$ cat src/rtl/bfloat_to_int_if.sv
// rtl/bfloat_to_int_if.sv - operand/result handshake bundle for bfloat_to_int
// Purpose: groups the operand-side and result-side valid/ready signals.
// Signals:
//   in_valid/in_ready/in_data   - bfloat16 operand {sign, exp[7:0], mant[6:0]}
//   out_valid/out_ready         - result handshake, result held until accepted
//   out_data                    - OUT_W-bit two's-complement result
//   out_flags                   - {nan, sat, inexact}
// Modports: slave = converter side, master = producer/consumer side.
interface bfloat_to_int_if #(
   parameter int OUT_W = 16
) ();
   logic             in_valid;
   logic             in_ready;
   logic [15:0]      in_data;
   logic             out_valid;
   logic             out_ready;
   logic [OUT_W-1:0] out_data;
   logic [2:0]       out_flags;

   modport slave (
      input  in_valid, in_data, out_ready,
      output in_ready, out_valid, out_data, out_flags
   );

   modport master (
      output in_valid, in_data, out_ready,
      input  in_ready, out_valid, out_data, out_flags
   );
endinterface

$ cat src/rtl/bfloat_to_int.sv
// rtl/bfloat_to_int.sv - sequential bfloat16 to saturated signed integer converter
// Purpose: converts a bfloat16 operand to an OUT_W-bit two's-complement integer
//   with round-to-nearest-even and saturation. Alignment shifts one bit per
//   cycle, so latency depends on the operand exponent.
// Ports:
//   clk   - clock, all state changes on the rising edge
//   rst_n - synchronous active-low reset
//   io    - bfloat_to_int_if.slave: operand handshake (in_valid/in_ready/in_data)
//           and result handshake (out_valid/out_ready/out_data/out_flags)
module bfloat_to_int #(
   parameter int OUT_W = 16
) (
   input  logic           clk,
   input  logic           rst_n,
   bfloat_to_int_if.slave io
);
   localparam logic [1:0] IDLE  = 2'd0;
   localparam logic [1:0] SHIFT = 2'd1;
   localparam logic [1:0] ROUND = 2'd2;
   localparam logic [1:0] DONE  = 2'd3;

   localparam int MW = OUT_W + 1;
   // Exponent code where E = OUT_W-1: first magnitude that no longer fits
   localparam logic [7:0] EXP_SAT = 8'(126 + OUT_W);
   // Exponent code where E = 7: the 8-bit significand is already integer-aligned
   localparam logic [7:0] EXP_ALN = 8'd134;
   // Exponent codes below this mean E < -1, i.e. magnitude below one half
   localparam logic [7:0] EXP_HALF = 8'd126;
   localparam logic [MW-1:0]    LIM_POS = MW'((1 << (OUT_W - 1)) - 1);
   localparam logic [MW-1:0]    LIM_NEG = MW'(1 << (OUT_W - 1));
   localparam logic [OUT_W-1:0] SAT_POS = {1'b0, {(OUT_W-1){1'b1}}};
   localparam logic [OUT_W-1:0] SAT_NEG = {1'b1, {(OUT_W-1){1'b0}}};

   logic [1:0]       r_state;
   logic             r_live;
   logic             r_sign;
   logic             r_left;
   logic             r_guard;
   logic             r_sticky;
   logic [MW-1:0]    r_mag;
   logic [7:0]       r_cnt;
   logic [OUT_W-1:0] r_out_data;
   logic [2:0]       r_out_flags;

   logic             w_sign;
   logic [7:0]       w_exp;
   logic [6:0]       w_mant;
   logic             w_in_ready;
   logic [7:0]       w_cnt;
   logic [MW-1:0]    w_mag_rnd;
   logic [MW-1:0]    w_limit;
   logic             w_inexact;

   assign w_sign = io.in_data[15];
   assign w_exp  = io.in_data[14:7];
   assign w_mant = io.in_data[6:0];

   // r_live keeps in_ready low during reset and for the release edge itself
   assign w_in_ready = (r_state == IDLE) && r_live;

   // Shift distance |E-7| taken straight from the biased exponent
   assign w_cnt = (w_exp < EXP_ALN) ? (EXP_ALN - w_exp) : (w_exp - EXP_ALN);

   // Round to nearest, ties to even on the aligned lsb
   assign w_mag_rnd = r_mag + MW'(r_guard & (r_sticky | r_mag[0]));
   assign w_limit   = r_sign ? LIM_NEG : LIM_POS;
   assign w_inexact = r_guard | r_sticky;

   always_ff @(posedge clk) begin
      if (!rst_n) begin
         r_state     <= IDLE;
         r_live      <= 1'b0;
         r_sign      <= 1'b0;
         r_left      <= 1'b0;
         r_guard     <= 1'b0;
         r_sticky    <= 1'b0;
         r_mag       <= '0;
         r_cnt       <= '0;
         r_out_data  <= '0;
         r_out_flags <= 3'b000;
      end else begin
         r_live <= 1'b1;
         case (r_state)
            IDLE: begin
               if (io.in_valid && w_in_ready) begin
                  r_sign   <= w_sign;
                  r_mag    <= {{(MW-8){1'b0}}, 1'b1, w_mant};
                  r_guard  <= 1'b0;
                  r_sticky <= 1'b0;
                  r_cnt    <= w_cnt;
                  r_left   <= (w_exp > EXP_ALN);
                  r_state  <= DONE;
                  if (w_exp == 8'd0) begin
                     r_out_data  <= '0;
                     r_out_flags <= 3'b000;
                  end else if (w_exp == 8'hFF && w_mant != 7'd0) begin
                     r_out_data  <= '0;
                     r_out_flags <= 3'b100;
                  end else if (w_exp >= EXP_SAT) begin
                     // -2^(OUT_W-1) itself is representable exactly
                     if (w_sign && w_exp == EXP_SAT && w_mant == 7'd0) begin
                        r_out_data  <= SAT_NEG;
                        r_out_flags <= 3'b000;
                     end else begin
                        r_out_data  <= w_sign ? SAT_NEG : SAT_POS;
                        r_out_flags <= 3'b010;
                     end
                  end else if (w_exp < EXP_HALF) begin
                     r_out_data  <= '0;
                     r_out_flags <= 3'b001;
                  end else begin
                     r_state <= SHIFT;
                  end
               end
            end
            SHIFT: begin
               // n==0 spends one cycle here without shifting
               if (r_cnt != 8'd0) begin
                  r_cnt <= r_cnt - 8'd1;
                  if (r_left) begin
                     r_mag <= {r_mag[MW-2:0], 1'b0};
                  end else begin
                     r_mag    <= {1'b0, r_mag[MW-1:1]};
                     r_guard  <= r_mag[0];
                     r_sticky <= r_sticky | r_guard;
                  end
               end
               if (r_cnt <= 8'd1) begin
                  r_state <= ROUND;
               end
            end
            ROUND: begin
               if (w_mag_rnd > w_limit) begin
                  r_out_data  <= r_sign ? SAT_NEG : SAT_POS;
                  r_out_flags <= {1'b0, 1'b1, w_inexact};
               end else begin
                  r_out_data  <= r_sign ? -w_mag_rnd[OUT_W-1:0] : w_mag_rnd[OUT_W-1:0];
                  r_out_flags <= {1'b0, 1'b0, w_inexact};
               end
               r_state <= DONE;
            end
            default: begin
               if (io.out_ready) begin
                  r_state <= IDLE;
               end
            end
         endcase
      end
   end

   assign io.in_ready  = w_in_ready;
   assign io.out_valid = (r_state == DONE);
   assign io.out_data  = r_out_data;
   assign io.out_flags = r_out_flags;
endmodule

$ cat src/flat_wrapper.sv
// flat-port wrapper written by rule: the top's interface ports become plain ports
module bfloat_to_int_flat 
#(
   parameter int OUT_W = 16
)
  (clk, rst_n, io_in_valid, io_in_data, io_out_ready, io_in_ready, io_out_valid, io_out_data, io_out_flags);
  bfloat_to_int_if #(.OUT_W(OUT_W)) io_i ();
  input  logic clk;
  input  logic rst_n;
  input wire logic [$bits(io_i.in_valid)-1:0] io_in_valid;
  input wire logic [$bits(io_i.in_data)-1:0] io_in_data;
  input wire logic [$bits(io_i.out_ready)-1:0] io_out_ready;
  output wire logic [$bits(io_i.in_ready)-1:0] io_in_ready;
  output wire logic [$bits(io_i.out_valid)-1:0] io_out_valid;
  output wire logic [$bits(io_i.out_data)-1:0] io_out_data;
  output wire logic [$bits(io_i.out_flags)-1:0] io_out_flags;
  assign io_i.in_valid = io_in_valid;
  assign io_i.in_data = io_in_data;
  assign io_i.out_ready = io_out_ready;
  assign io_in_ready = io_i.in_ready;
  assign io_out_valid = io_i.out_valid;
  assign io_out_data = io_i.out_data;
  assign io_out_flags = io_i.out_flags;
  bfloat_to_int #(.OUT_W(OUT_W)) u_core (.clk(clk), .rst_n(rst_n), .io(io_i));
endmodule
$ cat config.mk
export PLATFORM = asap7
export DESIGN_NAME = bfloat_to_int_flat
export DESIGN_NICKNAME = d
export VERILOG_FILES = /design/src/rtl/bfloat_to_int_if.sv /design/src/rtl/bfloat_to_int.sv /design/src/flat_wrapper.sv
export SDC_FILE = /design/constraint.sdc
export NUM_CORES = 1
export LEC_CHECK = 0
export BUFFER_PORTS_ARGS = -buffer_cell BUFx4_ASAP7_75t_R
export CORE_UTILIZATION = 55
export CORNER = TC
export DETAILED_ROUTE_END_ITERATION = 8
export GPL_TIMING_DRIVEN = 0
export PLACE_DENSITY = 0.76
export RECOVER_POWER = 25
export SLEW_MARGIN = 20
export SYNTH_ARGS = -nofsm -noshare
export SYNTH_HDL_FRONTEND = slang
export SYNTH_SLANG_ARGS = --single-unit
$ cat constraint.sdc
# times in ps, capacitances in fF
create_clock -name clk -period 1290 [get_ports clk]
set_input_delay 258 -clock clk [delete_from_list [all_inputs] [get_ports clk]]
set_output_delay 258 -clock clk [all_outputs]
set_load 2 [all_outputs]
# After elaboration in Yosys (flattened, before gate mapping)
# Cells that the tools add are included.
[totals]
mem_count = 0
output_inout_bits = 21
wordCells = 96
rom_bits = 0
mem_bits_rw = 0
latch_bits = 0
ff_bits = 51
input_bits = 20
[classes]
bitwise_logic = 3
n_shift = 0
add_sub_neg = 5
magnitude_cmp = 6
div_mod_pow = 0
muxes = 44
multipliers = 0
eq_ne = 10
n_reduce_logical = 18
[op_table]
columns = ["cell", "n"]
rows = [
  ["$mux W16", 11],
  ["$mux W17", 3],
  ["$pmux W17 S2", 1],
  ["$pmux W16 S2", 1],
  ["$mux W8", 3],
  ["$mux W2", 9],
  ["$add A17 B17 Y17", 1],
  ["$and A1 B17 Y17", 1],
  ["$gt A17 B17 Y1", 1],
  ["$eq A8 B8 Y1 const B", 2],
  ["$neg A16 Y16", 1],
  ["$pmux W8 S2", 1],
  ["$mux W3", 5],
  ["$reduce_and A3 Y1", 3],
  ["$ge A8 B8 Y1 const B", 1],
  ["$gt A8 B8 Y1 const B", 1],
  ["$le A8 B1 Y1 const B", 1],
  ["$logic_not A8 Y1", 1],
  ["$lt A8 B7 Y1 const B", 1],
  ["$lt A8 B8 Y1 const B", 1],
  ["$reduce_bool A8 Y1", 1],
  ["$sub A8 B1 Y8 const B", 1],
  ["$sub A8 B8 Y8 const A", 1],
  ["$sub A8 B8 Y8 const B", 1],
  ["18 further kinds", 33],
]

# Depth between registers and ports, before layout
# Gate-level depths: netlist of the first run.
[depth]
word_depth = 9
ltp_mapped = 13
depth_no_buf = 9

# Least setup slack after synthesis of the first run
# No wires, ideal clock.
[synth_timing]
path_type = "input port to flip-flop"
from = "input port io_in_data[14]"
to = "register u_core.r_out_data[3], in the netlist u_core.io.out_data[3]"
setup_ps = 6.4
setup_slack_ps = 754.4
required_ps = 1283.6
arrival_ps = 529.1
path_buffers = 1
path_stages = 10
path_cell_list = "BUFx2 -> INVx1 -> AND5x1 -> AOI21x1 -> AO21x1 -> AND2x2 -> OA21x2 -> INVx1 -> NOR3x2 -> AO221x1"
[synth_between]
elab_chain_cells = 9
word_cells_on_any_way = 16
classes_between = "order compare (2); eq/ne (3); mux (6); reduce/logical (5)"
[synth_rtl]
columns = ["element", "line_no", "source"]
rows = [
  ["start, declared", "flat_wrapper.sv:11", "input wire logic [$bits(io_i.in_data)-1:0] io_in_data;"],
  ["branches (longest 9 deep; another with $ge A8 B8 Y1)", "-", ""],
  ["end signal, assigned", "bfloat_to_int.sv:105", "r_out_data <= w_sign ? SAT_NEG : SAT_POS;"],
  ["end signal, assigned", "bfloat_to_int.sv:134", "r_out_data <= r_sign ? SAT_NEG : SAT_POS;"],
  ["end signal, assigned", "bfloat_to_int.sv:137", "r_out_data <= r_sign ? -w_mag_rnd[OUT_W-1:0] : w_mag_rnd[OUT_W-1:0];"],
  ["end, declared", "bfloat_to_int.sv:42", "logic [OUT_W-1:0] r_out_data;"],
]
# Parallel ways; which one is timed is not known. The select of a mux whose other input is x is not followed.
# A chain may end at the register's enable or synchronous reset.

# Worst setup path after layout of the first run
[layout_timing]
from = "register u_core.r_state[0]"
to = "output port io_out_valid"
[layout_between]
elab_chain_cells = 1
[layout_rtl]
columns = ["element", "line_no", "source"]
rows = [
  ["start, declared", "bfloat_to_int.sv:34", "logic [1:0] r_state;"],
  ["start signal, assigned", "bfloat_to_int.sv:71", "r_state <= IDLE;"],
  ["start signal, assigned", "bfloat_to_int.sv:92", "r_state <= DONE;"],
  ["start signal, assigned", "bfloat_to_int.sv:112", "r_state <= SHIFT;"],
  ["$eq A2 B2 Y1", "bfloat_to_int.sv:152", "assign io.out_valid = (r_state == DONE);"],
  ["end, declared", "flat_wrapper.sv:14", "output wire logic [$bits(io_i.out_valid)-1:0] io_out_valid;"],
]
# No other way between the ends.

==> impl_metrics.prom, run 1 <==
# TYPE chip_impl_metric gauge
chip_impl_info{name="status",value="complete, no violations"} 1
chip_impl_metric{name="ys_seq_elements",unit=""} 51
chip_impl_metric{name="per_cell_via_count_in_the_routed_design",unit=""} 7.66
chip_impl_metric{name="global_route_wire_length_before_repair",unit="um"} 2260
chip_impl_metric{name="rr_worst_depth",unit=""} 11
chip_impl_metric{name="ctsHtreeMaxLevel",unit=""} 2
chip_impl_metric{name="fp-row-count",unit=""} 39
chip_impl_info{name="setup_repair_after_global_routing_missed_its_margin",value="false"} 1
chip_impl_info{name="post_synth_main_area_contributors",value="DFFHQNx1_ASAP7_75t_R, OA211x2_ASAP7_75t_R, AO21x1_ASAP7_75t_R, OA21x2_ASAP7_75t_R, XNOR2x2_ASAP7_75t_R"} 1
chip_impl_metric{name="overflow",unit=""} 0
chip_impl_metric{name="num_antenna_cells",unit=""} 0
chip_impl_metric{name="initial_cell_density_of_the_core",unit="%"} 56.2
chip_impl_info{name="timing.critical_path.from_type",value="register"} 1
chip_impl_metric{name="floorplan.die.width",unit="um"} 12.7
chip_impl_info{name="postSynth.topFlopCell",value="DFFHQNx1_ASAP7_75t_R"} 1
chip_impl_metric{name="setup_total_negative_slack",unit="ps"} 0
chip_impl_metric{name="route.detailed.wl_per_inst",unit="um"} 2.11
chip_impl_metric{name="antenna_left",unit=""} 0
chip_impl_metric{name="timing_hold_violations_final",unit=""} 0
chip_impl_metric{name="powerDensity",unit="nW/um^2"} 5580
chip_impl_info{name="crit_path_start",value="u_core.r_state[0]"} 1
chip_impl_metric{name="synth.avg_cell_area",unit="sq um"} 0.115
chip_impl_metric{name="wl_m3",unit="um"} 715
chip_impl_metric{name="grt_max_degree",unit=""} 17
chip_impl_metric{name="cp_max_fo",unit=""} 10
chip_impl_metric{name="drt_drc_violations_left",unit=""} 0
chip_impl_metric{name="core_area",unit="sq um"} 113
chip_impl_metric{name="cell_area_placed",unit="sq um"} 69.3
chip_impl_metric{name="numPlacedInstances",unit=""} 665
chip_impl_metric{name="pre_cts_slack",unit="ps"} 734
chip_impl_metric{name="post-route-util",unit="%"} 62.4
chip_impl_metric{name="drt-initial-drc-count",unit=""} 122
chip_impl_info{name="cp-endpoint",value="io_out_valid"} 1
chip_impl_metric{name="syn_area",unit="sq um"} 63.2
chip_impl_metric{name="post-synth-top-area-fraction",unit="%"} 23.5
chip_impl_metric{name="syn_nets",unit=""} 570
chip_impl_metric{name="clock.fmax",unit="MHz"} 1990
chip_impl_metric{name="worst_skew_pair.late_latency",unit="ps"} 61
chip_impl_metric{name="worst_skew",unit="ps"} 5.07
chip_impl_metric{name="nets",unit=""} 614
chip_impl_metric{name="n_fill_cell",unit=""} 618
chip_impl_metric{name="finalWorstPathRequiredPeriod",unit="ps"} 502
chip_impl_metric{name="period_share",unit="%"} 38.9
chip_impl_metric{name="cts_post_setup_buffers_inserted",unit=""} 0
chip_impl_metric{name="worst_hold_slack",unit="ps"} 67.1
chip_impl_metric{name="clock_sink_count",unit=""} 51
chip_impl_metric{name="flop_to_flop_setup_slack",unit="ps"} 818
chip_impl_metric{name="area_growth",unit="%"} 11.1
chip_impl_metric{name="final_cell_count_no_fill",unit=""} 673
chip_impl_metric{name="total_clock_buffers_created_by_cts",unit=""} 5
chip_impl_metric{name="m2Wirelength",unit="um"} 528
chip_impl_metric{name="setup_viol",unit=""} 0
chip_impl_metric{name="worst_ep_required_time",unit="ps"} 1032
chip_impl_metric{name="detail_route.wirelength",unit="um"} 1420
chip_impl_metric{name="yosysWarnings",unit=""} 1
chip_impl_metric{name="die-height",unit="um"} 12.7
chip_impl_metric{name="postCtsHoldBufs",unit=""} 0
chip_impl_metric{name="finalWorstSetupSlack",unit="ps"} 788
chip_impl_metric{name="global_route.usage.total",unit="%"} 10.6
chip_impl_metric{name="slew_violations",unit=""} 0
chip_impl_metric{name="io_buffer_count",unit=""} 37
chip_impl_info{name="hold_path.class",value="reg2reg"} 1
chip_impl_metric{name="number_of_global_route_vias_before_repair",unit=""} 4755
chip_impl_metric{name="m4_wirelength",unit="um"} 153
chip_impl_metric{name="ys_async_sr_fraction",unit="%"} 0
chip_impl_metric{name="routed-via-count",unit=""} 5153
chip_impl_metric{name="cts.clk_slew.worst_paths",unit="ps"} 30
chip_impl_info{name="r2r_start",value="u_core.r_mag[5]"} 1
chip_impl_info{name="netlist.top_cell.by_area",value="DFFHQNx1_ASAP7_75t_R"} 1
chip_impl_metric{name="floorplan.io_pins",unit=""} 41
chip_impl_info{name="cts_tree",value="built"} 1
chip_impl_metric{name="maxCapViolCount",unit=""} 0
chip_impl_metric{name="post_route_standard_cell_area_excluding_fillers",unit="sq um"} 70.2
chip_impl_metric{name="netlist-cell-type-count",unit=""} 39
chip_impl_metric{name="cts_max_path_buffers",unit=""} 2
chip_impl_metric{name="tightest_slew",unit="ps"} 84.6
chip_impl_metric{name="worst_case_headroom_to_the_max_slew_limit",unit="%"} 73.6
chip_impl_info{name="timing.critical_path.to_type",value="primary output"} 1
chip_impl_metric{name="dr.pass1.iters",unit=""} 4
chip_impl_metric{name="post_route_cells_drive_above_1_share",unit="%"} 41.0
chip_impl_metric{name="netlist_instances",unit=""} 550
chip_impl_metric{name="post_cts_resize_count",unit=""} 0
chip_impl_metric{name="static_power_due_to_leakage",unit="nW"} 63.9
chip_impl_metric{name="max-vdd-ir-drop",unit="V"} 0.00259
chip_impl_metric{name="p_total",unit="uW"} 392
chip_impl_metric{name="dpl.hpwl",unit="um"} 1120
chip_impl_metric{name="die_area",unit="sq um"} 162
chip_impl_info{name="clockRootBuffer",value="BUFx4_ASAP7_75t_R"} 1
chip_impl_info{name="worst_r2r_endpoint",value="u_core.io.out_data[14]"} 1
chip_impl_metric{name="gp_routability_congestion",unit=""} 0.597
chip_impl_info{name="timing_worst_setup_path_type",value="reg2out"} 1
chip_impl_metric{name="crit_arrival",unit="ps"} 244
chip_impl_metric{name="yosysSeqAreaShare",unit="%"} 23.5
-- kinds of logic after synthesis --
group / count (synthesis) / synth area share (%)
and+or+nand+nor: 192 / 28.6
AOI/OAI and AO/OA: 175 / 31.0
xor gates and xnor gates: 26 / 6.60
DFF: 51 / 23.5
buffers and inverters: 106 / 10.3
-- layout make-up --
cell class	instances	area (sq um)	share of cell area [%]
Buffer	44	3.81	5.42
Clock buffer	6	0.583	0.830
Clock inverter	2	0.394	0.560
Inverter	62	2.71	3.86
Multi-Input combinational cell	393	41.8	59.5
Sequential cell	51	14.9	21.2
Tap cell	78	2.27	3.24
Timing Repair Buffer	37	3.78	5.38
-- worst min path at each step --
stage                                 startpoint                endpoint  cells after the start
final                     u_core.io.out_flags[1]  u_core.io.out_flags[1]                      3
after global routing             u_core.r_cnt[7]         u_core.r_cnt[7]                      1
after CTS                        u_core.r_cnt[7]         u_core.r_cnt[7]                      1
after detailed placement         u_core.r_cnt[7]         u_core.r_cnt[7]                      1
after global placement           u_core.r_cnt[7]         u_core.r_cnt[7]                      1
after floorplan                  u_core.r_cnt[7]         u_core.r_cnt[7]                      1
-- layout by cell type (no fill, tap or decap), types with 3 or more instances in the layout --
cell type | netlist | final
AND2x2_ASAP7_75t_R | 16 | 16
AND3x1_ASAP7_75t_R | 32 | 32
AND4x1_ASAP7_75t_R | 13 | 13
AND5x1_ASAP7_75t_R | 7 | 7
AO21x1_ASAP7_75t_R | 49 | 49
AO32x1_ASAP7_75t_R | 4 | 4
AOI21x1_ASAP7_75t_R | 8 | 8
AOI221x1_ASAP7_75t_R | 3 | 3
BUFx2_ASAP7_75t_R | 31 | 32
BUFx3_ASAP7_75t_R | 3 | 3
BUFx4_ASAP7_75t_R | 0 | 42
BUFx4f_ASAP7_75t_R | 6 | 6
BUFx6f_ASAP7_75t_R | 4 | 4
DFFHQNx1_ASAP7_75t_R | 51 | 51
INVx1_ASAP7_75t_R | 62 | 62
NAND2x1_ASAP7_75t_R | 20 | 20
NOR2x1_ASAP7_75t_R | 30 | 30
NOR3x1_ASAP7_75t_R | 4 | 4
OA211x2_ASAP7_75t_R | 42 | 42
OA21x2_ASAP7_75t_R | 40 | 40
OA31x2_ASAP7_75t_R | 3 | 3
OAI21x1_ASAP7_75t_R | 13 | 13
OAI22x1_ASAP7_75t_R | 3 | 3
OR2x2_ASAP7_75t_R | 21 | 21
OR3x1_ASAP7_75t_R | 31 | 31
OR4x1_ASAP7_75t_R | 9 | 9
OR5x1_ASAP7_75t_R | 5 | 5
XNOR2x2_ASAP7_75t_R | 22 | 22
XOR2x2_ASAP7_75t_R | 4 | 4
-- flip-flops by register name (all words and copies together), names as in the netlist --
| register | flops |
|---|---|
| u_core.io.out_data | 16 |
| u_core.r_cnt | 8 |
| u_core.r_left | 1 |
| u_core.r_mag | 17 |
| u_core.r_state | 2 |
| u_core.io.out_flags | 3 |
| u_core.r_sign | 1 |
| u_core.r_live | 1 |
| u_core.r_sticky | 1 |
| u_core.r_guard | 1 |
-- power breakdown --
| part | total [mW] | internal, mW | switching (mW) |
|---|---|---|---|
| registers | 0.0973 | 0.0827 | 0.0146 |
| clock network | 0.0251 | 0.00876 | 0.0163 |
| logic | 0.270 | 0.134 | 0.136 |
| total | 0.392 | 0.225 | 0.167 |
-- cell usage after synthesis, types with 2 or more instances --
library cell	number
OAI21x1_ASAP7_75t_R	13
DFFHQNx1_ASAP7_75t_R	51
NOR2x1_ASAP7_75t_R	30
AND4x1_ASAP7_75t_R	13
OR5x1_ASAP7_75t_R	5
BUFx4f_ASAP7_75t_R	6
AO32x1_ASAP7_75t_R	4
AND2x2_ASAP7_75t_R	16
NAND2x1_ASAP7_75t_R	20
INVx1_ASAP7_75t_R	62
AO221x1_ASAP7_75t_R	2
OR3x1_ASAP7_75t_R	31
AOI22x1_ASAP7_75t_R	2
XOR2x2_ASAP7_75t_R	4
AND3x1_ASAP7_75t_R	32
OAI22x1_ASAP7_75t_R	3
BUFx3_ASAP7_75t_R	3
NOR3x1_ASAP7_75t_R	4
OA211x2_ASAP7_75t_R	42
OR2x2_ASAP7_75t_R	21
OA21x2_ASAP7_75t_R	40
AO21x1_ASAP7_75t_R	49
BUFx2_ASAP7_75t_R	31
AOI21x1_ASAP7_75t_R	8
XNOR2x2_ASAP7_75t_R	22
OR4x1_ASAP7_75t_R	9
BUFx6f_ASAP7_75t_R	4
AND5x1_ASAP7_75t_R	7
AO31x2_ASAP7_75t_R	2
AOI221x1_ASAP7_75t_R	3
OA31x2_ASAP7_75t_R	3
-- worst max-delay path, cell delays in order, from the launching register on --
cell and delay (ps):
DFFHQNx1_ASAP7_75t_R 77, BUFx2_ASAP7_75t_R 43, OR2x2_ASAP7_75t_R 30, INVx1_ASAP7_75t_R 8
BUFx4_ASAP7_75t_R 24
-- per-layer routing --
metal / vias up / global-route usage [%] / share of wire, %
M7: - / 0 / 0
M6: 0 / 0 / 0
M3: 331 / 22.5 / 50
M4: 22 / 2.17 / 11
M1: 2030 / - / -
M2: 2770 / 24.5 / 37
M5: 0 / 1.84 / 1.5
Note: power is estimated with default switching activity, not from simulation.
==> run 2, diff against run 1 <==
--- a/config.mk
+++ b/config.mk
@@ -5,6 +5,7 @@
 export SDC_FILE = /design/constraint.sdc
 export NUM_CORES = 1
 export LEC_CHECK = 0
+export ABC_AREA = 1
 export BUFFER_PORTS_ARGS = -buffer_cell BUFx4_ASAP7_75t_R
 export CORE_UTILIZATION = 55
 export CORNER = TC
==> constraint.sdc (replaced) <==
# times in ps, capacitances in fF
create_clock -name clk -period 520 [get_ports clk]
set_input_delay 104 -clock clk [delete_from_list [all_inputs] [get_ports clk]]
set_output_delay 104 -clock clk [all_outputs]
set_load 2 [all_outputs]
==> run 2 against run 1 <==
Net effect:
- clock power rose to 3.6 times the previous value
- critical path depth rose by 12
- largest cell class unchanged
- critical endpoint is now u_core.io.out_data[14]
- non-clock buffer count fell by 11
- sequential power rose by 150%
- wire length fell by 5.8%
- global-route usage fell by 1.2 points
- clock skew rose by 0.45 ps
==> impl_metrics.prom, run 2 <==
# TYPE chip_impl_metric gauge
chip_impl_info{name="status",value="complete, no violations"} 1
chip_impl_metric{name="drt-initial-drc-count",unit=""} 103
chip_impl_metric{name="synth.avg_cell_area",unit="sq um"} 0.112
chip_impl_metric{name="syn_nets",unit=""} 650
chip_impl_info{name="hold_start",value="rst_n"} 1
chip_impl_metric{name="maxCapViolCount",unit=""} 0
chip_impl_metric{name="number_of_global_route_vias_before_repair",unit=""} 4872
chip_impl_info{name="worst_hold_path.endpoint",value="u_core.r_live"} 1
chip_impl_info{name="crit_path_start",value="u_core.r_mag[1]"} 1
chip_impl_metric{name="syn_area",unit="sq um"} 70.8
chip_impl_info{name="r2r_start",value="u_core.r_mag[1]"} 1
chip_impl_metric{name="powerDensity",unit="nW/um^2"} 13300
chip_impl_info{name="hold_path.class",value="in2reg"} 1
chip_impl_metric{name="post-synth-top-area-fraction",unit="%"} 21.0
chip_impl_metric{name="timing_hold_violations_final",unit=""} 0
chip_impl_info{name="largest_register",value="u_core.r_mag"} 1
chip_impl_metric{name="nets",unit=""} 697
chip_impl_metric{name="finalWorstPathRequiredPeriod",unit="ps"} 464
chip_impl_metric{name="detail_route.wirelength",unit="um"} 1340
chip_impl_info{name="leading_cell_type_in_the_layout_fill_and_taps_excluded",value="INVx1_ASAP7_75t_R"} 1
chip_impl_metric{name="period_share",unit="%"} 89.2
chip_impl_metric{name="overflow",unit=""} 0
chip_impl_info{name="final_cell_mix",value="INVx1_ASAP7_75t_R, NOR2x1_ASAP7_75t_R, NAND2x1_ASAP7_75t_R, AO21x1_ASAP7_75t_R, DFFHQNx1_ASAP7_75t_R"} 1
chip_impl_metric{name="dpl.hpwl",unit="um"} 1100
chip_impl_metric{name="yosysWarnings",unit=""} 1
chip_impl_info{name="timing.critical_path.to_type",value="register"} 1
chip_impl_metric{name="crit_arrival",unit="ps"} 513
chip_impl_metric{name="ys_async_sr_fraction",unit="%"} 0
chip_impl_metric{name="worst_case_headroom_to_the_max_slew_limit",unit="%"} 64.0
chip_impl_metric{name="floorplan.die.width",unit="um"} 13.3
chip_impl_metric{name="flop_to_flop_setup_slack",unit="ps"} 56
chip_impl_metric{name="worst_ep_required_time",unit="ps"} 569
chip_impl_info{name="main_combinational_cell_family_by_area_after_synthesis",value="compound AO/OA/AOI/OAI gates"} 1
chip_impl_metric{name="hold-path-cell-count",unit=""} 1
chip_impl_metric{name="die_area",unit="sq um"} 178
chip_impl_metric{name="drt_drc_violations_left",unit=""} 0
chip_impl_metric{name="ctsHtreeMaxLevel",unit=""} 2
chip_impl_metric{name="global_route.usage.total",unit="%"} 9.32
chip_impl_info{name="worst_r2r_endpoint",value="u_core.io.out_data[14]"} 1
chip_impl_metric{name="synth_xor_xnor_area_share",unit="%"} 5.46
chip_impl_metric{name="core_area",unit="sq um"} 125
chip_impl_metric{name="synth_fa_ha_area_share",unit="%"} 0
chip_impl_metric{name="per_cell_via_count_in_the_routed_design",unit=""} 6.90
chip_impl_info{name="yosysMostFrequentCell",value="INVx1_ASAP7_75t_R"} 1
chip_impl_metric{name="initial_cell_density_of_the_core",unit="%"} 56.7
chip_impl_metric{name="clock.fmax",unit="MHz"} 2160
chip_impl_info{name="postSynth.topFlopCell",value="DFFHQNx1_ASAP7_75t_R"} 1
chip_impl_metric{name="worst_skew",unit="ps"} 5.51
chip_impl_metric{name="die-height",unit="um"} 13.3
chip_impl_metric{name="cts.clk_slew.worst_paths",unit="ps"} 33
chip_impl_info{name="timing.critical_path.from_type",value="register"} 1
chip_impl_metric{name="setup_total_negative_slack",unit="ps"} 0
chip_impl_metric{name="area_growth",unit="%"} 11.2
chip_impl_metric{name="synth-compound-area-share",unit="%"} 32.9
chip_impl_metric{name="global_route_wire_length_before_repair",unit="um"} 2210
chip_impl_info{name="ys_top_cells_by_count",value="INVx1_ASAP7_75t_R, NOR2x1_ASAP7_75t_R, NAND2x1_ASAP7_75t_R"} 1
chip_impl_metric{name="grt_max_degree",unit=""} 18
chip_impl_metric{name="num_antenna_cells",unit=""} 0
chip_impl_info{name="timing_worst_setup_path_type",value="reg2reg"} 1
chip_impl_metric{name="clock_sink_count",unit=""} 51
chip_impl_metric{name="postCtsHoldBufs",unit=""} 0
chip_impl_metric{name="cts_post_setup_buffers_inserted",unit=""} 0
chip_impl_metric{name="m2Wirelength",unit="um"} 532
chip_impl_metric{name="setup_viol",unit=""} 0
chip_impl_metric{name="floorplan.io_pins",unit=""} 41
chip_impl_metric{name="max-vdd-ir-drop",unit="V"} 0.00706
chip_impl_info{name="setup_repair_after_global_routing_missed_its_margin",value="false"} 1
chip_impl_info{name="clockRootBuffer",value="BUFx4_ASAP7_75t_R"} 1
chip_impl_metric{name="wl_m3",unit="um"} 676
chip_impl_metric{name="slew_violations",unit=""} 0
chip_impl_metric{name="cts_max_path_buffers",unit=""} 2
chip_impl_metric{name="total_clock_buffers_created_by_cts",unit=""} 5
chip_impl_info{name="netlist.top_cell.by_area",value="DFFHQNx1_ASAP7_75t_R"} 1
chip_impl_metric{name="p_total",unit="mW"} 1.04
chip_impl_metric{name="dr.pass1.iters",unit=""} 3
chip_impl_metric{name="io_buffer_count",unit=""} 40
chip_impl_metric{name="largest_register_ff_count",unit=""} 17
chip_impl_metric{name="rr_worst_depth",unit=""} 16
chip_impl_info{name="cts_tree",value="built"} 1
chip_impl_metric{name="area_fraction_in_and_or_nand_and_nor_cells_after_synthesis",unit="%"} 31.4
chip_impl_metric{name="routed-via-count",unit=""} 5244
chip_impl_metric{name="netlist_instances",unit=""} 630
chip_impl_metric{name="tightest_slew",unit="ps"} 115
chip_impl_metric{name="route.detailed.wl_per_inst",unit="um"} 1.76
chip_impl_metric{name="ys_seq_elements",unit=""} 51
chip_impl_info{name="post_synth_main_area_contributors",value="DFFHQNx1_ASAP7_75t_R, NOR2x1_ASAP7_75t_R, AOI21x1_ASAP7_75t_R, NAND2x1_ASAP7_75t_R, AO21x1_ASAP7_75t_R"} 1
chip_impl_metric{name="yosysSeqAreaShare",unit="%"} 21.0
chip_impl_metric{name="fp-row-count",unit=""} 41
chip_impl_metric{name="cp_max_fo",unit=""} 10
chip_impl_metric{name="post_cts_resize_count",unit=""} 0
chip_impl_metric{name="m4_wirelength",unit="um"} 97
chip_impl_metric{name="netlist-cell-type-count",unit=""} 37
chip_impl_metric{name="worst_skew_pair.late_latency",unit="ps"} 63
chip_impl_metric{name="post_route_cells_drive_above_1_share",unit="%"} 31.7
chip_impl_metric{name="gp_routability_congestion",unit=""} 0.536
chip_impl_metric{name="static_power_due_to_leakage",unit="nW"} 66.9
chip_impl_metric{name="antenna_left",unit=""} 0
-- run 2: cell type report --
type / count / area, sq um
Multi-Input combinational cell: 462 / 49.4
Fill cell: 719 / 46.2
Sequential cell: 51 / 14.9
Timing Repair Buffer: 40 / 4.08
Inverter: 87 / 3.89
Buffer: 30 / 2.64
Tap cell: 82 / 2.39
Clock buffer: 7 / 1.15
Clock inverter: 1 / 0.350
-- run 2: critical path: stages, from the launching register on --
cell and delay, ps:
DFFHQNx1_ASAP7_75t_R 78, INVx1_ASAP7_75t_R 35, NAND2x2_ASAP7_75t_R 31, NOR2x2_ASAP7_75t_R 27
NAND2x2_ASAP7_75t_R 19, NAND2x1_ASAP7_75t_R 19, NAND2x1_ASAP7_75t_R 20, AOI21x1_ASAP7_75t_R 17
NAND2x1_ASAP7_75t_R 35, NOR3x1_ASAP7_75t_R 19, AND2x4_ASAP7_75t_R 26, INVx5_ASAP7_75t_R 13
OAI21x1_ASAP7_75t_R 23, NOR2x2_ASAP7_75t_R 30, BUFx12f_ASAP7_75t_R 27, OAI21x1_ASAP7_75t_R 12
AOI21x1_ASAP7_75t_R 13
-- run 2: stage by stage --
step	cells	hold WS (ps)	setup WS, ps	instance area (sq um)	util [%]
after detailed placement	752	65.7	43.2	77.3	61.9
final	760	56.1	56.0	78.8	63.0
after floorplan	630	62.5	92.2	70.8	-
after CTS	760	54.4	60.9	78.8	63.1
after global placement	752	65.9	49.0	77.3	61.9
after global routing	760	53.0	39.2	78.8	63.0
-- run 2: logic make-up (layout without fill, tap and decap cells) --
family / after synthesis / after routing
xor+xnor: 24 / 24
flops: 51 / 51
simple gates: 223 / 223
buf+inv: 117 / 165
compound gates: 215 / 215
-- run 2: report_power, final --
part	internal (mW)	switching, mW	total [mW]	leakage (nW)
sequential	0.197	0.0439	0.241	11.5
clock	0.0465	0.0436	0.0901	1.80
combinational	0.307	0.406	0.713	53.6
-- run 2: metal layers --
metal	part of all wire (%)	vias up	GRT usage, %
M1	-	2176	-
M2	40	2790	21.5
M6	0	0	0
M7	0	-	0
M5	2.2	0	2.06
M4	7.3	29	2.48
M3	51	249	19.2
-- run 2: worst max path at each step --
stage                                  end  slack [ps]  cells past startpoint
floorplan            u_core.io.out_data[0]          92                     16
global placement    u_core.io.out_data[14]          49                     13
detailed placement  u_core.io.out_data[13]          43                     13
CTS                 u_core.io.out_data[10]          61                     16
global route        u_core.io.out_data[14]          39                     16
finish              u_core.io.out_data[14]          56                     16
==> run 3, diff against run 2 <==
--- a/config.mk
+++ b/config.mk
@@ -7,11 +7,11 @@
 export LEC_CHECK = 0
 export ABC_AREA = 1
 export BUFFER_PORTS_ARGS = -buffer_cell BUFx4_ASAP7_75t_R
-export CORE_UTILIZATION = 55
+export CORE_UTILIZATION = 62
 export CORNER = TC
 export DETAILED_ROUTE_END_ITERATION = 8
 export GPL_TIMING_DRIVEN = 0
-export PLACE_DENSITY = 0.76
+export PLACE_DENSITY = 0.84
 export RECOVER_POWER = 25
 export SLEW_MARGIN = 20
 export SYNTH_ARGS = -nofsm -noshare
==> run 3 against run 2 <==
Net effect:
- utilization grew 7.2 points
- critical path depth did not move
- sequential power about the same
- clock-buffer cell count unchanged
- clock skew down 1.2 ps
- critical endpoint is now u_core.io.out_data[12]
- wire length down 1.9%
- combinational power hardly changed
==> impl_metrics.prom, run 3 (synthesis gave the netlist of run 2 again) <==
# TYPE chip_impl_metric gauge
chip_impl_metric{name="num_antenna_cells",unit=""} 0
chip_impl_metric{name="die-height",unit="um"} 12.7
chip_impl_info{name="timing_worst_setup_path_type",value="reg2reg"} 1
chip_impl_metric{name="overflow",unit=""} 0
chip_impl_info{name="largest_register",value="u_core.r_mag"} 1
chip_impl_info{name="hold_path.class",value="in2reg"} 1
chip_impl_metric{name="worst_skew_pair.late_latency",unit="ps"} 60
chip_impl_metric{name="io_buffer_count",unit=""} 40
chip_impl_metric{name="static_power_due_to_leakage",unit="nW"} 66.9
chip_impl_metric{name="number_of_global_route_vias_before_repair",unit=""} 5103
chip_impl_metric{name="route.detailed.wl_per_inst",unit="um"} 1.73
chip_impl_metric{name="worst_case_headroom_to_the_max_slew_limit",unit="%"} 63.9
chip_impl_info{name="status",value="complete, no violations"} 1
chip_impl_metric{name="antenna_left",unit=""} 0
chip_impl_info{name="timing.critical_path.from_type",value="register"} 1
chip_impl_metric{name="wl_m3",unit="um"} 698
chip_impl_metric{name="tightest_slew",unit="ps"} 116
chip_impl_metric{name="max-vdd-ir-drop",unit="V"} 0.00633
chip_impl_info{name="leading_cell_type_in_the_layout_fill_and_taps_excluded",value="INVx1_ASAP7_75t_R"} 1
chip_impl_metric{name="global_route.usage.total",unit="%"} 10.3
chip_impl_metric{name="grt_max_degree",unit=""} 18
chip_impl_metric{name="worst_hold_slack",unit="ps"} 58.9
chip_impl_metric{name="worst_ep_required_time",unit="ps"} 568
chip_impl_metric{name="cp_max_fo",unit=""} 10
chip_impl_metric{name="core_area",unit="sq um"} 112
chip_impl_info{name="final_cell_mix",value="INVx1_ASAP7_75t_R, NOR2x1_ASAP7_75t_R, NAND2x1_ASAP7_75t_R, AO21x1_ASAP7_75t_R, DFFHQNx1_ASAP7_75t_R"} 1
chip_impl_metric{name="m2Wirelength",unit="um"} 492
chip_impl_metric{name="total_clock_buffers_created_by_cts",unit=""} 5
chip_impl_metric{name="largest_register_ff_count",unit=""} 17
chip_impl_metric{name="die_area",unit="sq um"} 161
chip_impl_metric{name="post_route_cells_drive_above_1_share",unit="%"} 31.7
chip_impl_metric{name="timing_hold_violations_final",unit=""} 0
chip_impl_metric{name="m4_wirelength",unit="um"} 96
chip_impl_metric{name="clock_sink_count",unit=""} 51
chip_impl_metric{name="postCtsHoldBufs",unit=""} 0
chip_impl_metric{name="period_share",unit="%"} 89.3
chip_impl_metric{name="routed-via-count",unit=""} 5219
chip_impl_metric{name="cts.clk_slew.worst_paths",unit="ps"} 31
chip_impl_metric{name="floorplan.io_pins",unit=""} 41
chip_impl_metric{name="seq_area",unit="sq um"} 14.9
chip_impl_metric{name="ctsHtreeMaxLevel",unit=""} 2
chip_impl_metric{name="cts_post_setup_buffers_inserted",unit=""} 0
chip_impl_metric{name="numPlacedInstances",unit=""} 748
chip_impl_metric{name="n_fill_cell",unit=""} 621
chip_impl_metric{name="post_cts_resize_count",unit=""} 0
chip_impl_info{name="cts_tree",value="built"} 1
chip_impl_metric{name="dpl.hpwl",unit="um"} 1100
chip_impl_metric{name="cts_max_path_buffers",unit=""} 2
chip_impl_metric{name="multi_input_area",unit="sq um"} 49.4
chip_impl_metric{name="setup_viol",unit=""} 0
chip_impl_info{name="setup_repair_after_global_routing_missed_its_margin",value="false"} 1
chip_impl_metric{name="finalWorstPathRequiredPeriod",unit="ps"} 465
chip_impl_metric{name="final_cell_count_no_fill",unit=""} 756
chip_impl_info{name="timing.critical_path.to_type",value="register"} 1
chip_impl_metric{name="per_cell_via_count_in_the_routed_design",unit=""} 6.90
chip_impl_metric{name="slew_violations",unit=""} 0
chip_impl_metric{name="global_route_wire_length_before_repair",unit="um"} 2250
chip_impl_metric{name="crit_arrival",unit="ps"} 512
chip_impl_metric{name="drt-initial-drc-count",unit=""} 181
chip_impl_metric{name="fp-row-count",unit=""} 39
chip_impl_metric{name="setup_total_negative_slack",unit="ps"} 0
chip_impl_metric{name="nets",unit=""} 697
chip_impl_metric{name="detail_route.wirelength",unit="um"} 1310
chip_impl_metric{name="floorplan.die.width",unit="um"} 12.7
chip_impl_metric{name="maxCapViolCount",unit=""} 0
chip_impl_metric{name="flop_to_flop_setup_slack",unit="ps"} 55
chip_impl_metric{name="initial_cell_density_of_the_core",unit="%"} 63.2
chip_impl_metric{name="dr.pass1.iters",unit=""} 4
chip_impl_info{name="clockRootBuffer",value="BUFx4_ASAP7_75t_R"} 1
chip_impl_metric{name="clock.fmax",unit="MHz"} 2150
chip_impl_metric{name="powerDensity",unit="nW/um^2"} 13300
chip_impl_metric{name="worst_skew",unit="ps"} 4.27
chip_impl_metric{name="gp_routability_congestion",unit=""} 0.568
chip_impl_metric{name="area_growth",unit="%"} 11.1
chip_impl_metric{name="drt_drc_violations_left",unit=""} 0
## run 3: worst max-delay path: stages, from the launching register on
cell                  delay (ps)
DFFHQNx1_ASAP7_75t_R          79
INVx1_ASAP7_75t_R             36
NAND2x2_ASAP7_75t_R           31
NOR2x2_ASAP7_75t_R            27
NAND2x2_ASAP7_75t_R           19
NAND2x1_ASAP7_75t_R           20
NAND2x1_ASAP7_75t_R           21
AOI21x1_ASAP7_75t_R           17
NAND2x1_ASAP7_75t_R           34
NOR3x1_ASAP7_75t_R            19
AND2x4_ASAP7_75t_R            26
INVx5_ASAP7_75t_R             13
OAI21x1_ASAP7_75t_R           23
NOR2x2_ASAP7_75t_R            29
BUFx12f_ASAP7_75t_R           27
OAI21x1_ASAP7_75t_R           11
AOI21x1_ASAP7_75t_R           13
## run 3: final cells by class
| class | count | share of cell area (%) |
|---|---|---|
| clock inverter | 1 | 0.445 |
| buffer | 30 | 3.36 |
| timing repair buffer | 40 | 5.19 |
| sequential | 51 | 18.9 |
| inverter | 87 | 4.95 |
| clock buffer | 7 | 1.46 |
| tap | 78 | 2.89 |
| multi-input combinational | 462 | 62.8 |
## run 3: final timing paths
| check | to | cells past startpoint | startpoint |
|---|---|---|---|
| setup reg to reg | u_core.io.out_data[12] | 16 | u_core.r_mag[1] |
| setup / recovery | u_core.io.out_data[12] | 16 | u_core.r_mag[1] |
| hold / removal | u_core.r_live | 1 | rst_n |
| hold reg to reg | u_core.io.out_data[0] | 2 | u_core.io.out_data[0] |
## run 3: report_power, final
part	switching [mW]	total (mW)	leakage (nW)	internal [mW]
sequential	0.0439	0.241	11.5	0.198
clock	0.0420	0.0885	1.80	0.0465
combinational	0.406	0.713	53.6	0.307
total	0.492	1.04	66.9	0.551
## run 3: through the flow
stage | instance area, sq um | util, % | total power [mW] | setup WS, ps
2_1_floorplan | 70.8 | - | 0.867 | 92.2
3_3_place_gp | 77.2 | 68.9 | 0.951 | 50.4
3_5_place_dp | 77.2 | 68.9 | 0.959 | 47.7
4_1_cts | 78.7 | 70.2 | 1.05 | 61.4
5_1_grt | 78.6 | 70.2 | 1.09 | 38.7
6_report | 78.6 | 70.2 | 1.04 | 55.4
## run 3: layer usage
layer / global-route usage, % / vias up / share of wire, %
M7: 0 / - / 0
M6: 0 / 0 / 0
M5: 1.90 / 0 / 1.8
M4: 1.94 / 27 / 7.3
M3: 22.4 / 251 / 53
M2: 23.2 / 2765 / 38
M1: - / 2176 / -
